`src/rtl/imem_loader.sv`:
```
// imem_loader -- byte-serial program loader for the instruction memory.
//
// Accepts a byte stream over a valid/ready handshake, assembles each group of
// four bytes big-endian (first byte -> bits 31:24) into a 32-bit instruction
// word, and issues one single-cycle write per word at word addresses
// 0 .. NUM_WORDS-1. After the last word the loader parks in DONE until the
// next start.
//
// Optional feature (compile-time macro IMEM_LOADER_CHECKSUM_EN):
//   keeps an 8-bit running XOR of all accepted data bytes, and after the last
//   write waits in CHECK for one extra checksum byte. err reports a mismatch.
//   Without the macro there is no CHECK state and err is tied to 0.
//
// Ports:
//   clk         system clock, all state changes on the rising edge
//   rst         synchronous active-low reset
//   start       begin a load (honoured only in IDLE or DONE)
//   byte_valid  byte_data carries a byte this cycle
//   byte_data   stream byte
//   byte_ready  loader accepts a byte this cycle
//   wr_en       one-cycle write strobe to the instruction memory
//   wr_addr     word address of the write (held while wr_en=0)
//   wr_data     assembled instruction word (held while wr_en=0)
//   busy        high in every state except IDLE and DONE
//   done        load complete, held until next start or reset
//   err         checksum mismatch flag
module imem_loader #(
  parameter int ADDR_WIDTH = 4,
  parameter int NUM_WORDS  = 16
) (
  input  logic                  clk,
  input  logic                  rst,
  input  logic                  start,
  input  logic                  byte_valid,
  input  logic [7:0]            byte_data,
  output logic                  byte_ready,
  output logic                  wr_en,
  output logic [ADDR_WIDTH-1:0] wr_addr,
  output logic [31:0]           wr_data,
  output logic                  busy,
  output logic                  done,
  output logic                  err
);

  localparam logic [ADDR_WIDTH-1:0] LAST_ADDR = ADDR_WIDTH'(NUM_WORDS - 1);

  typedef enum logic [2:0] {
    IDLE,
    ASSEMBLE,
    WRITE,
`ifdef IMEM_LOADER_CHECKSUM_EN
    CHECK,
`endif
    DONE
  } state_t;

  state_t                  state_reg, state_next;
  logic [1:0]              cnt_reg, cnt_next;
  logic [ADDR_WIDTH-1:0]   addr_reg, addr_next;
  logic [31:0]             data_reg, data_next;
  logic [ADDR_WIDTH-1:0]   wr_addr_reg, wr_addr_next;
  logic [31:0]             wr_data_reg, wr_data_next;
  logic [31:0]             shifted;

`ifdef IMEM_LOADER_CHECKSUM_EN
  logic [7:0]              csum_reg, csum_next;
  logic                    err_reg, err_next;
`endif

  assign shifted = {data_reg[23:0], byte_data};

  always_ff @(posedge clk) begin
    if (!rst) begin
      state_reg   <= IDLE;
      cnt_reg     <= '0;
      addr_reg    <= '0;
      data_reg    <= '0;
      wr_addr_reg <= '0;
      wr_data_reg <= '0;
`ifdef IMEM_LOADER_CHECKSUM_EN
      csum_reg    <= '0;
      err_reg     <= 1'b0;
`endif
    end else begin
      state_reg   <= state_next;
      cnt_reg     <= cnt_next;
      addr_reg    <= addr_next;
      data_reg    <= data_next;
      wr_addr_reg <= wr_addr_next;
      wr_data_reg <= wr_data_next;
`ifdef IMEM_LOADER_CHECKSUM_EN
      csum_reg    <= csum_next;
      err_reg     <= err_next;
`endif
    end
  end

  always_comb begin
    state_next   = state_reg;
    cnt_next     = cnt_reg;
    addr_next    = addr_reg;
    data_next    = data_reg;
    wr_addr_next = wr_addr_reg;
    wr_data_next = wr_data_reg;
`ifdef IMEM_LOADER_CHECKSUM_EN
    csum_next    = csum_reg;
    err_next     = err_reg;
`endif
    byte_ready   = 1'b0;
    wr_en        = 1'b0;
    busy         = 1'b1;
    done         = 1'b0;

    case (state_reg)
      IDLE, DONE: begin
        busy = 1'b0;
        done = (state_reg == DONE);
        if (start) begin
          state_next = ASSEMBLE;
          addr_next  = '0;
          cnt_next   = '0;
`ifdef IMEM_LOADER_CHECKSUM_EN
          csum_next  = '0;
          err_next   = 1'b0;
`endif
        end
      end

      ASSEMBLE: begin
        byte_ready = 1'b1;
        if (byte_valid) begin
          data_next = shifted;
          cnt_next  = cnt_reg + 2'd1;
`ifdef IMEM_LOADER_CHECKSUM_EN
          csum_next = csum_reg ^ byte_data;
`endif
          if (cnt_reg == 2'd3) begin
            // Capture the write port registers here so that they change only
            // when a write is issued and otherwise hold their last values.
            state_next   = WRITE;
            wr_addr_next = addr_reg;
            wr_data_next = shifted;
          end
        end
      end

      WRITE: begin
        wr_en = 1'b1;
        if (addr_reg == LAST_ADDR) begin
          // Address is never incremented past the last word, so it cannot wrap.
`ifdef IMEM_LOADER_CHECKSUM_EN
          state_next = CHECK;
`else
          state_next = DONE;
`endif
        end else begin
          addr_next  = addr_reg + ADDR_WIDTH'(1);
          cnt_next   = '0;
          state_next = ASSEMBLE;
        end
      end

`ifdef IMEM_LOADER_CHECKSUM_EN
      CHECK: begin
        byte_ready = 1'b1;
        if (byte_valid) begin
          err_next   = (byte_data != csum_reg);
          state_next = DONE;
        end
      end
`endif

      default: state_next = IDLE;
    endcase
  end

  assign wr_addr = wr_addr_reg;
  assign wr_data = wr_data_reg;

`ifdef IMEM_LOADER_CHECKSUM_EN
  assign err = err_reg;
`else
  assign err = 1'b0;
`endif

endmodule

```
`config.mk`:
```
export PLATFORM = ihp-sg13g2
export DESIGN_NAME = imem_loader
export DESIGN_NICKNAME = d
export VERILOG_FILES = /design/src/rtl/imem_loader.sv
export SDC_FILE = /design/constraint.sdc
export NUM_CORES = 1
export LEC_CHECK = 0
export ABC_CLOCK_PERIOD_IN_PS = 1750
export BUFFER_PORTS_ARGS = -buffer_cell sg13g2_buf_4
export CORE_AREA = 20 20 119 122
export DETAILED_ROUTE_END_ITERATION = 10
export DIE_AREA = 0 0 139 142
export GPL_TIMING_DRIVEN = 0
export PLACE_DENSITY_LB_ADDON = 0.15
export SETUP_SLACK_MARGIN = 0.3
export SYNTH_ARGS = -nofsm -noshare
export SYNTH_HDL_FRONTEND = slang
export SYNTH_SLANG_ARGS = --single-unit
```
`constraint.sdc`:
```
create_clock -name clk -period 1.75 [get_ports clk]
set_input_delay 0.0875 -clock clk [delete_from_list [all_inputs] [get_ports clk]]
set_output_delay 0.0875 -clock clk [all_outputs]
set_load 0.1 [all_outputs]
```
==> summary.md, run 1 <==
| Metric | Value |
|---|---|
| Rows | 26 |
| Worst-path clk slew | 0.03 ns |
| Clk sink count | 68 |
| Placed instance area | 7049 um^2 |
| Commonest non-fill, non-tap cells in the layout | dfrbpq_1 (68), tiehi (68), buf_4 (57), nand2_1 (40), o21ai_1 (40) |
| Final period util | 0.7957 |
| Latest clock arrival within the worst-skew pair | around 0.34 ns |
| Share of cells above drive strength 1 | 0.2004 |
| Leakage | roughly 180 nW |
| DRT Wirelength | ~11 mm |
| Initial DRC count | between 100 and 150 |
| Synth Register Bits | slightly below 70 |
| Post-route cell area | 7679 um^2 |
| Post-synthesis sequential area ratio | 0.5860 |
| Synthesis-to-layout area growth | 35.08% |
| Routed len/inst | 23.38 um |
| Final setup TNS | 0 ns |
| Die Wd | between 100 and 150 um |
| Setup CP Type | flop to flop |
| Clock root cell | buf_4 |
| Total Power | 3.484 mW |
| Max Fclk | around 0.72 GHz |
| Crit path arrival time | 1.61 ns |
| Pin count of the biggest net entering global routing | 17 |
| Final setup vio count | 0 |
| Vias per cell | 5.219 |
| Netlist cell types | 28 |
| Least-Margin Pin Slew | 0.2117 ns |
| RSZ-0062 raised after global routing | false |
| Post-layout util | 0.7940 |
| Seq pwr share | 0.614 |
| Worst path required time | 1.97 ns |
| Final Max Slew Viols | 0 |
| Internal cell power | 2.919 mW |
| VDD IR max | about 3100 uV |
| Tapcells inserted | 0 |
| GRT Total Usage | 0.08032 |
| Largest register FFs | 32 |
| Number of global-route vias before repair | 2592 |
| CP Max Fanout | 8 |
| Pins over their fanout limit | 1 |
| Global route overflow | 0 |
| CP Capture Type | flop |
| DRC | 0 |
| CP peak stage delay | about 0.23 ns |
| WP buf/inv | 5 |
| Die Y | 142 um |
| Mapped Cells | 296 |
| Drt pass-1 iters | 4 |
| Sw Share | 0.1621 |
| Synth warnings | 1 |
| Area of the multi-input gates | 1969 um^2 |
| Io pins | 53 |
| Critical Path Start Type | flop |
| TritonCTS Buffers | 17 |
| Detailed placement HPWL | 8.780 mm |
| Fill count | roughly 400 |
| Post-route minimum period | about 1.4 ns |
| Family with the most delay on the worst path | buffers and inverters |
| Clk_skew | around 0.0086 ns |
| Vias | 2474 |
| Avg Cell Area, Syn | 19.20 um^2 |
| Area of the mapped netlist | ~5700 um^2 |
| Max_cap viols | 0 |
| N_diodes | 0 |
| Count of non-filler cells in the finished layout | 474 |
| Power Dens Cells | 453.8 nW/um^2 |
| Inst Count DP | 434 |
| First-pass GRT wire length | ~17 mm |
| Initial antenna violation count | 0 |
| Final Wtd Congestion | about 0.50 |
| Outcome | complete, but fails checks |
| TritonCTS clock tree | built |
| Worst min-delay path category | input pin to flop |
| Switching Power | roughly 0.56 mW |
| Port Buf Inserts | 50 |
| Slew headroom | 0.9156 |
| Core ar. | 9671 um^2 |
| Crit path cell chain | nand2b_2 -> inv_4 -> and2_2 -> buf_8 -> buf_4 -> buf_16 -> buf_2 -> mux2_1 -> and2_1 |
| # H-tree levels | 4 |
| Final Hold Viols | 0 |
| Crit-path slowest cell | dfrbpq_1 |
| Clock Path Buffers | 2 |
| DRT antenna net count | 0 |
| Comb power frac | 0.057 |
| Sequential Area | 3331 um^2 |
| Clock Power Share | 0.330 |
| Violated checks | max-fanout violations |
| Initial Util | 0.5878 |
| Die area | 19740 um^2 |
| Nets | 476 |
layout make-up:
type / count / share of cell area
timing repair buffer: 82 / 0.1368
inverter: 6 / 0.004962
buffer: 23 / 0.04324
clock inverter: 12 / 0.008507
clock buffer: 17 / 0.05104
tie: 69 / 0.06522
sequential: 68 / 0.4338
multi-input combinational: 197 / 0.2564
final timing paths:
check | startpoint | end | slack, ns | depth (start not counted)
max | state_reg[1]$_SDFFE_PN0P_ | data_reg[22]$_SDFFE_PN0P_ | 0.36 | 9
min | start | state_reg[1]$_SDFFE_PN0P_ | 0.01 | 3
max reg2reg | state_reg[1]$_SDFFE_PN0P_ | data_reg[22]$_SDFFE_PN0P_ | 0.36 | 9
min reg2reg | wr_data[23]$_SDFFE_PN0P_ | wr_data[23]$_SDFFE_PN0P_ | 0.30 | 2
metal layers:
layer   track usage  vias up  wire length (um)
Metal1            -     1344                 -
Metal2       0.2216     1092              6428
Metal3       0.1140       36              4480
Metal4    0.0009688        2               168
Metal5            0        -                 4
per-stage QoR:
stage / hold WS (ns) / setup WS, ns
after floorplan: 0.1863 / 0.6270
after global placement: 0.2556 / 0.6598
after detailed placement: 0.2667 / 0.06825
after CTS: 0.001796 / 0.3489
after global routing: 0.01733 / 0.3024
final: 0.01003 / 0.3576
worst register-to-register path: cells and delay by family, from the launching register on:
| kind | cells | stage delay [ns] |
|---|---|---|
| buffers and inverters | 5 | 0.50 |
| AND/OR/NAND/NOR | 3 | 0.37 |
| flip-flops | 1 | 0.23 |
| multiplexers | 1 | 0.19 |
cells by family (layout without fill, tap and decap cells):
| family | after synthesis | after routing | share of synthesized area |
|---|---|---|---|
| and+or+nand+nor | 124 | 124 | 0.1867 |
| DFF | 68 | 68 | 0.5860 |
| AOI/OAI and AO/OA | 49 | 49 | 0.08043 |
| buffers and inverters | 29 | 140 | 0.06511 |
| muxes | 24 | 24 | 0.07916 |
| other | 2 | 69 | 0.002553 |
Yosys cell counts:
| master | number | share of area |
|---|---|---|
| tielo | 1 | 0.0013 |
| a22oi_1 | 1 | 0.0019 |
| nand2_1 | 40 | 0.051 |
| nor3_1 | 3 | 0.0048 |
| inv_4 | 1 | 0.0019 |
| buf_4 | 4 | 0.010 |
| buf_8 | 6 | 0.025 |
| inv_1 | 5 | 0.0048 |
| nand3_1 | 38 | 0.061 |
| nor4_1 | 1 | 0.0019 |
| or2_1 | 1 | 0.0016 |
| dfrbpq_1 | 68 | 0.59 |
| mux2_2 | 8 | 0.028 |
| buf_1 | 12 | 0.015 |
| a221oi_1 | 2 | 0.0051 |
| nor2_1 | 4 | 0.0051 |
| mux2_1 | 16 | 0.051 |
| nand4_1 | 3 | 0.0057 |
| buf_16 | 1 | 0.0080 |
| and2_1 | 26 | 0.041 |
| and2_2 | 1 | 0.0019 |
| o21ai_1 | 40 | 0.064 |
| nand2_2 | 1 | 0.0019 |
| nand2b_1 | 3 | 0.0048 |
| nand2b_2 | 1 | 0.0026 |
| nor2b_1 | 2 | 0.0032 |
| a21oi_1 | 6 | 0.0096 |
| tiehi | 1 | 0.0013 |
what timing repair did:
action / 4_1_cts / 5_1_grt
setup buffers: 1 / 2
pin swaps: 1 / 0
setup endpoints to repair: 41 / 19
hold buffers: 8 / 0
gates resized for setup: 4 / 3
endpoints found under the hold margin: 8 / 0
power groups by stage:
stage	Clock [mW]	Combinational, mW	Sequential (mW)
final	1.15	0.198	2.14
after global routing	1.23	0.212	2.14
after CTS	1.17	0.193	2.14
after detailed placement	0	0.180	2.16
after global placement	0	0.168	2.16
after floorplan	0	0.129	2.15
No activity file was read; power rests on OpenSTA's default activity.
==> run 2, diff against run 1 <==
Settings changed: ABC_CLOCK_PERIOD_IN_PS 1750 to 1300, CORE_AREA 20 20 119 122 to 20 20 122 125, DIE_AREA 0 0 139 142 to 0 0 142 145.
Clock period 1.75 ns to 1.3 ns, I/O delays scaled along.
==> summary.md, run 2 (same netlist as run 1, synthesis figures left out) <==
| Metric | Value |
|---|---|
| Outcome | complete, but fails checks |
| Violated checks | max-fanout violations |
| Least-Margin Pin Slew | 0.2269 ns (+0.01518 ns) |
| R2R Path Start | state_reg[1]$_SDFFE_PN0P_ |
| DRT Wirelength | 13.81 mm (+25%) |
| DRT antenna net count | 0 (unchanged) |
| Pins over their fanout limit | 1 (unchanged) |
| Clk_skew | 0.006414 ns (-0.002207 ns) |
| Share of cells above drive strength 1 | 0.2619 (+0.06148) |
| Crit path arrival time | 1.32 ns (-0.29 ns) |
| TritonCTS clock tree | built |
| Critical Path Start Type | flop |
| Slew headroom | 0.9095 (-0.006052) |
| Die Y | 145 um (+2.1%) |
| Hold EP | state_reg[1]$_SDFFE_PN0P_ |
| CP Capture Type | flop |
| Worst path required time | 1.52 ns (-0.45 ns) |
| Sequential Area | 3339 um^2 (+0.22%) |
| DRC | 0 (unchanged) |
| Final period util | 0.8518 (+0.05612) |
| Clock Path Buffers | 2 (unchanged) |
| Routed Metal2 length | 7.608 mm (+18%) |
| Fill count | 344 (-15%) |
| Worst Setup SP | state_reg[1]$_SDFFE_PN0P_ |
| CP Max Fanout | 8 (unchanged) |
| RR Endpoint | data_reg[17]$_SDFFE_PN0P_ |
| Metal3 routed WL | 5.547 mm (+24%) |
| Clock root cell | buf_4 |
| Die Wd | 142 um (+2.2%) |
| Leakage | 203.0 nW (+13%) |
| Hold path depth | 4 (+1) |
| Synthesis-to-layout area growth | 52.06% |
| Number of global-route vias before repair | 2805 (+8.2%) |
| VDD IR max | 8682 uV (+180%) |
| Tapcells inserted | 0 (unchanged) |
| TritonCTS Buffers | 17 (unchanged) |
| Final Max Slew Viols | 0 (unchanged) |
| Metal4 Routed Length | 650 um (+290%) |
| Commonest non-fill, non-tap cells in the layout | tiehi (68), dfrbpq_1 (64), buf_4 (50), o21ai_1 (40), nand3_1 (38) |
| Worst min-delay path category | input pin to flop |
| Initial Util | 0.5473 (-0.04046) |
| Worst reg2reg path depth | 9 (unchanged) |
| First-pass GRT wire length | 19.27 mm (+12%) |
| Crit-path slowest cell | dfrbpq_2 |
| Worst-path clk slew | 0.04 ns (about the same) |
| Area of the multi-input gates | 2016 um^2 (+2.4%) |
| Pin count of the biggest net entering global routing | 17 (unchanged) |
| Initial antenna violation count | 0 (unchanged) |
| Hold wc startpoint | byte_valid |
| Setup CP Type | flop to flop |
| Clk sink count | 68 (unchanged) |
| Post-layout util | 0.8323 (+0.03829) |
| Final setup vio count | 0 (unchanged) |
| Most common cell after layout, fill and taps aside | tiehi |
| GRT Total Usage | 0.08545 (+0.005129) |
| Max_cap viols | 0 (unchanged) |
| Nets | 503 (+5.7%) |
| Final Wtd Congestion | 0.5072 (+1.9%) |
| Power Dens Cells | 564.2 nW/um^2 (+24%) |
| Place WS | -0.3684 ns (-0.4367 ns) |
| Post-route minimum period | 1.107 ns (-0.2851 ns) |
| Final Hold Viols | 0 (unchanged) |
| Largest register FFs | 32 (unchanged) |
| Vias per cell | 5.722 (+9.6%) |
| Total Power | 4.877 mW (+40%) |
| Cell mode on critical path | buf_16 |
| Hold Worst Slack | 0.07489 ns (+0.06486 ns) |
| # H-tree levels | 4 (unchanged) |
| Crit path cell chain | nand2b_2 -> inv_8 -> and2_2 -> buf_8 -> buf_16 -> buf_16 -> buf_16 -> mux2_1 -> and2_1 |
| Drt pass-1 iters | 4 (unchanged) |
| Max Fclk | 0.9031 GHz (+26%) |
| Io pins | 53 (unchanged) |
| RSZ-0062 raised after global routing | true |
| Inst Count DP | 434 (unchanged) |
| Count of non-filler cells in the finished layout | 504 (+6.3%) |
| Initial DRC count | 181 (+24%) |
| Port Buf Inserts | 50 (unchanged) |
| Detailed placement HPWL | 8.882 mm (+1.2%) |
| Vias | 2884 (+17%) |
| Final WS setup | 0.1927 ns (-0.1649 ns) |
| CP peak stage delay | 0.18 ns (-0.05 ns) |
| Routed len/inst | 27.39 um (+17%) |
| Global route overflow | 0 (unchanged) |
| Latest clock arrival within the worst-skew pair | 0.33 ns (about the same) |
| Die area | 20590 um^2 (+4.3%) |
| N_diodes | 0 (unchanged) |
| Flop-to-flop setup slack | 0.19 ns (-0.16 ns) |
| Rows | 27 (+3.8%) |
| Core ar. | 10390 um^2 (+7.4%) |
## run 2: layer usage
layer,part of all wire,global-route usage,vias up
Metal1,-,-,1410
Metal2,0.55,0.2292,1374
Metal3,0.40,0.1240,100
Metal4,0.047,0,0
Metal5,0,0,-
## run 2: how the worst max path moves through the flow
| stage | cells past startpoint | slack, ns | to |
|---|---|---|---|
| finish | 9 | 0.19 | data_reg[17]$_SDFFE_PN0P_ |
| floorplan | 7 | 0.24 | data_reg[16]$_SDFFE_PN0P_ |
| global route | 10 | 0.14 | cnt_reg[0]$_SDFFE_PN0P_ |
| global placement | 6 | 0.22 | wr_data[4]$_SDFFE_PN0P_ |
| CTS | 9 | 0.22 | data_reg[16]$_SDFFE_PN0P_ |
| detailed placement | 9 | -0.37 | data_reg[16]$_SDFFE_PN0P_ |
## run 2: area by class of cell
type,count,share of cell area
clock inverters,12,0.007557
inverters,6,0.005877
plain buffers,23,0.04954
flip-flops and latches,68,0.3862
clock buffers,20,0.04786
multi-input cells,197,0.2332
tie cells,69,0.05793
repair buffers,109,0.2118
## run 2: per-stage QoR
stage / setup TNS [ns] / cell area, um^2
floorplan: 0 / 6183
global placement: 0 / 6909
detailed placement: -11.42 / 7062
CTS: 0 / 8370
global route: 0 / 8644
finish: 0 / 8644
## run 2: worst max-delay path, delay by kind of cell (launching register included)
kind	cells	cell delay (ns)
buf+inv	5	0.31
flops	1	0.18
mux	1	0.16
simple gates	3	0.33
## run 2: where the power goes
part / total, mW / switching, mW / internal (mW)
clock network: 1.62 / 0.635 / 0.980
logic: 0.384 / 0.194 / 0.190
registers: 2.88 / 0.0155 / 2.86
## run 2: what timing repair did
| action | 4_1_cts | 5_1_grt |
|---|---|---|
| setup endpoints to repair | 56 | 71 |
| pin swaps | 15 | 14 |
| hold buffers | 9 | 0 |
| setup buffers | 21 | 8 |
| resized for setup | 56 | 27 |
| hold endpoints to repair | 9 | 0 |
==> run 3, diff against run 2 <==
Settings changed: CORE_AREA 20 20 122 125 to 35 35 137 140, DIE_AREA 0 0 142 145 to 0 0 172 175, SKIP_CTS_REPAIR_TIMING set to 1.
==> summary.md, run 3 (same netlist as run 1, synthesis figures left out) <==
| Metric | Value |
|---|---|
| Pins over their fanout limit | 1 (unchanged) |
| Number of global-route vias before repair | 2579 (-8.1%) |
| RR Endpoint | wr_addr[2]$_SDFFE_PN0P_ |
| Hold wc startpoint | byte_valid |
| Worst Setup SP | state_reg[0]$_SDFFE_PN0P_ |
| Routed Metal2 length | 6.911 mm (-9.2%) |
| Final Hold Viols | 0 (unchanged) |
| Crit path arrival time | 1.36 ns (+0.04 ns) |
| Post-route cell area | 8341 um^2 (-3.5%) |
| DRC | 0 (unchanged) |
| Io pins | 53 (unchanged) |
| Share of cells above drive strength 1 | 0.2231 (-0.03878) |
| Setup CP Type | flop to flop |
| Final setup TNS | 0 ns (unchanged) |
| Crit path cell chain | nand4_1 -> nor2_1 -> buf_4 -> buf_16 -> buf_8 -> buf_16 -> nand3_1 -> o21ai_1 |
| CP Capture Type | flop |
| Clock root cell | buf_4 |
| Worst min-delay path category | input pin to flop |
| Die area | 30100 um^2 (+46%) |
| Die Wd | 172 um (+21%) |
| R2R Path Start | state_reg[0]$_SDFFE_PN0P_ |
| Vias | 2617 (-9.3%) |
| # H-tree levels | 4 (unchanged) |
| Tapcells inserted | 0 (unchanged) |
| Worst-path clk slew | 0.03 ns (about the same) |
| Outcome | complete, but fails checks |
| Violated checks | max-fanout violations |
| Leakage | 211.0 nW (+3.9%) |
| Clk_skew | 0.004203 ns (-0.002211 ns) |
| VDD IR max | 10030 uV (+15%) |
| CP Max Fanout | 8 (unchanged) |
| DRT antenna net count | 0 (unchanged) |
| Metal3 routed WL | 5.455 mm (-1.7%) |
| Critical Path Start Type | flop |
| Worst reg2reg path depth | 8 (-1) |
| Max_cap viols | 0 (unchanged) |
| Global route overflow | 0 (unchanged) |
| Clk sink count | 68 (unchanged) |
| Crit-path slowest cell | dfrbpq_2 |
| Port Buf Inserts | 50 (unchanged) |
| Count of non-filler cells in the finished layout | 493 (-2.2%) |
| Least-Margin Pin Slew | 0.2223 ns (-0.004614 ns) |
| Vias per cell | 5.308 (-7.2%) |
| Inst Count DP | 434 (unchanged) |
| TritonCTS clock tree | built |
| First-pass GRT wire length | 17.92 mm (-7.0%) |
| Hold Worst Slack | 0.05351 ns (-0.02138 ns) |
| Pin count of the biggest net entering global routing | 17 (unchanged) |
| Metal4 Routed Length | 490 um (-25%) |
| Drt pass-1 iters | 4 (unchanged) |
| Largest register FFs | 32 (unchanged) |
| GRT Total Usage | 0.05469 (-0.03077) |
| Rows | 27 (unchanged) |
| Initial antenna violation count | 0 (unchanged) |
| Slew headroom | 0.9113 (+0.001840) |
| Total Power | 4.800 mW (-1.6%) |
| Final setup vio count | 0 (unchanged) |
| Initial Util | 0.5473 (unchanged) |
| Flop-to-flop setup slack | 0.15 ns (-0.05 ns) |
| Initial DRC count | 186 (+2.8%) |
| Final Wtd Congestion | 0.5022 (-0.99%) |
| Power Dens Cells | 575.5 nW/um^2 (+2.0%) |
| TritonCTS Buffers | 17 (unchanged) |
| Nets | 492 (-2.2%) |
| DRT Wirelength | 12.86 mm (-6.9%) |
| Latest clock arrival within the worst-skew pair | 0.33 ns (about the same) |
| CP peak stage delay | 0.22 ns (+0.04 ns) |
| Final period util | 0.8880 (+0.03622) |
| Placed instance area | 7062 um^2 (unchanged) |
| Most common cell after layout, fill and taps aside | tiehi |
| Routed len/inst | 26.08 um (-4.8%) |
| Worst path required time | 1.50 ns (-0.02 ns) |
| Synthesis-to-layout area growth | 46.73% |
| Cell mode on critical path | buf_16 |
| Core ar. | 10390 um^2 (unchanged) |
| Post-route minimum period | 1.154 ns (+0.04708 ns) |
| Hold EP | cnt_reg[1]$_SDFFE_PN0P_ |
| Clock Path Buffers | 2 (unchanged) |
| Max Fclk | 0.8663 GHz (-4.1%) |
| RSZ-0062 raised after global routing | true |
| Final Max Slew Viols | 0 (unchanged) |
| Hold path depth | 5 (+1) |
| N_diodes | 0 (unchanged) |
| Commonest non-fill, non-tap cells in the layout | tiehi (68), dfrbpq_1 (65), buf_4 (51), buf_1 (41), o21ai_1 (40) |
| Die Y | 175 um (+21%) |
| Detailed placement HPWL | 9.543 mm (+7.4%) |
run 3: changes by cell type in the layout (fill, tap and decap cells not counted), sizes merged:
cell  delta
buf     -11
run 3: worst max path at each step:
stage | depth (start not counted) | slack, ns | to
after global routing | 8 | 0.07 | wr_addr[2]$_SDFFE_PN0P_
after floorplan | 7 | 0.24 | data_reg[16]$_SDFFE_PN0P_
after CTS | 9 | -0.36 | data_reg[16]$_SDFFE_PN0P_
final | 8 | 0.15 | wr_addr[2]$_SDFFE_PN0P_
after detailed placement | 9 | -0.35 | data_reg[16]$_SDFFE_PN0P_
after global placement | 6 | 0.22 | wr_data[9]$_SDFFE_PN0P_
run 3: through the flow:
stage | util | worst slack (ns)
after detailed placement | 0.6799 | -0.3497
final | 0.8031 | 0.1456
after CTS | 0.7261 | -0.3633
after global routing | 0.8031 | 0.06937
after global placement | 0.6653 | 0.2180
after floorplan | - | 0.2355
run 3: layout make-up:
type | instances | area (um^2)
multi-input cells | 197 | 1980
flip-flops and latches | 68 | 3337
clock inverters | 12 | 65.32
inverters | 6 | 47.17
tie cells | 69 | 500.8
repair buffers | 98 | 1613
clock buffers | 20 | 413.7
plain buffers | 23 | 384.7
fillers | 387 | 2045
run 3: report_power, final:
group          internal [mW]  switching [mW]
Sequential              2.86          0.0161
Combinational          0.160           0.173
Clock                  0.980           0.609
Total                   4.00           0.798
run 3: critical path: cells and delay by family, from the launching register on:
kind | cells | cell delay (ns)
compound gates | 1 | 0.06
buf+inv | 4 | 0.35
flops | 1 | 0.22
simple gates | 3 | 0.39
run 3: metal layers:
metal	GRT usage	vias to the layer above	share of wire
Metal5	0	-	0
Metal4	0	0	0.038
Metal3	0.08737	66	0.42
Metal2	0.1357	1169	0.54
Metal1	-	1382	-
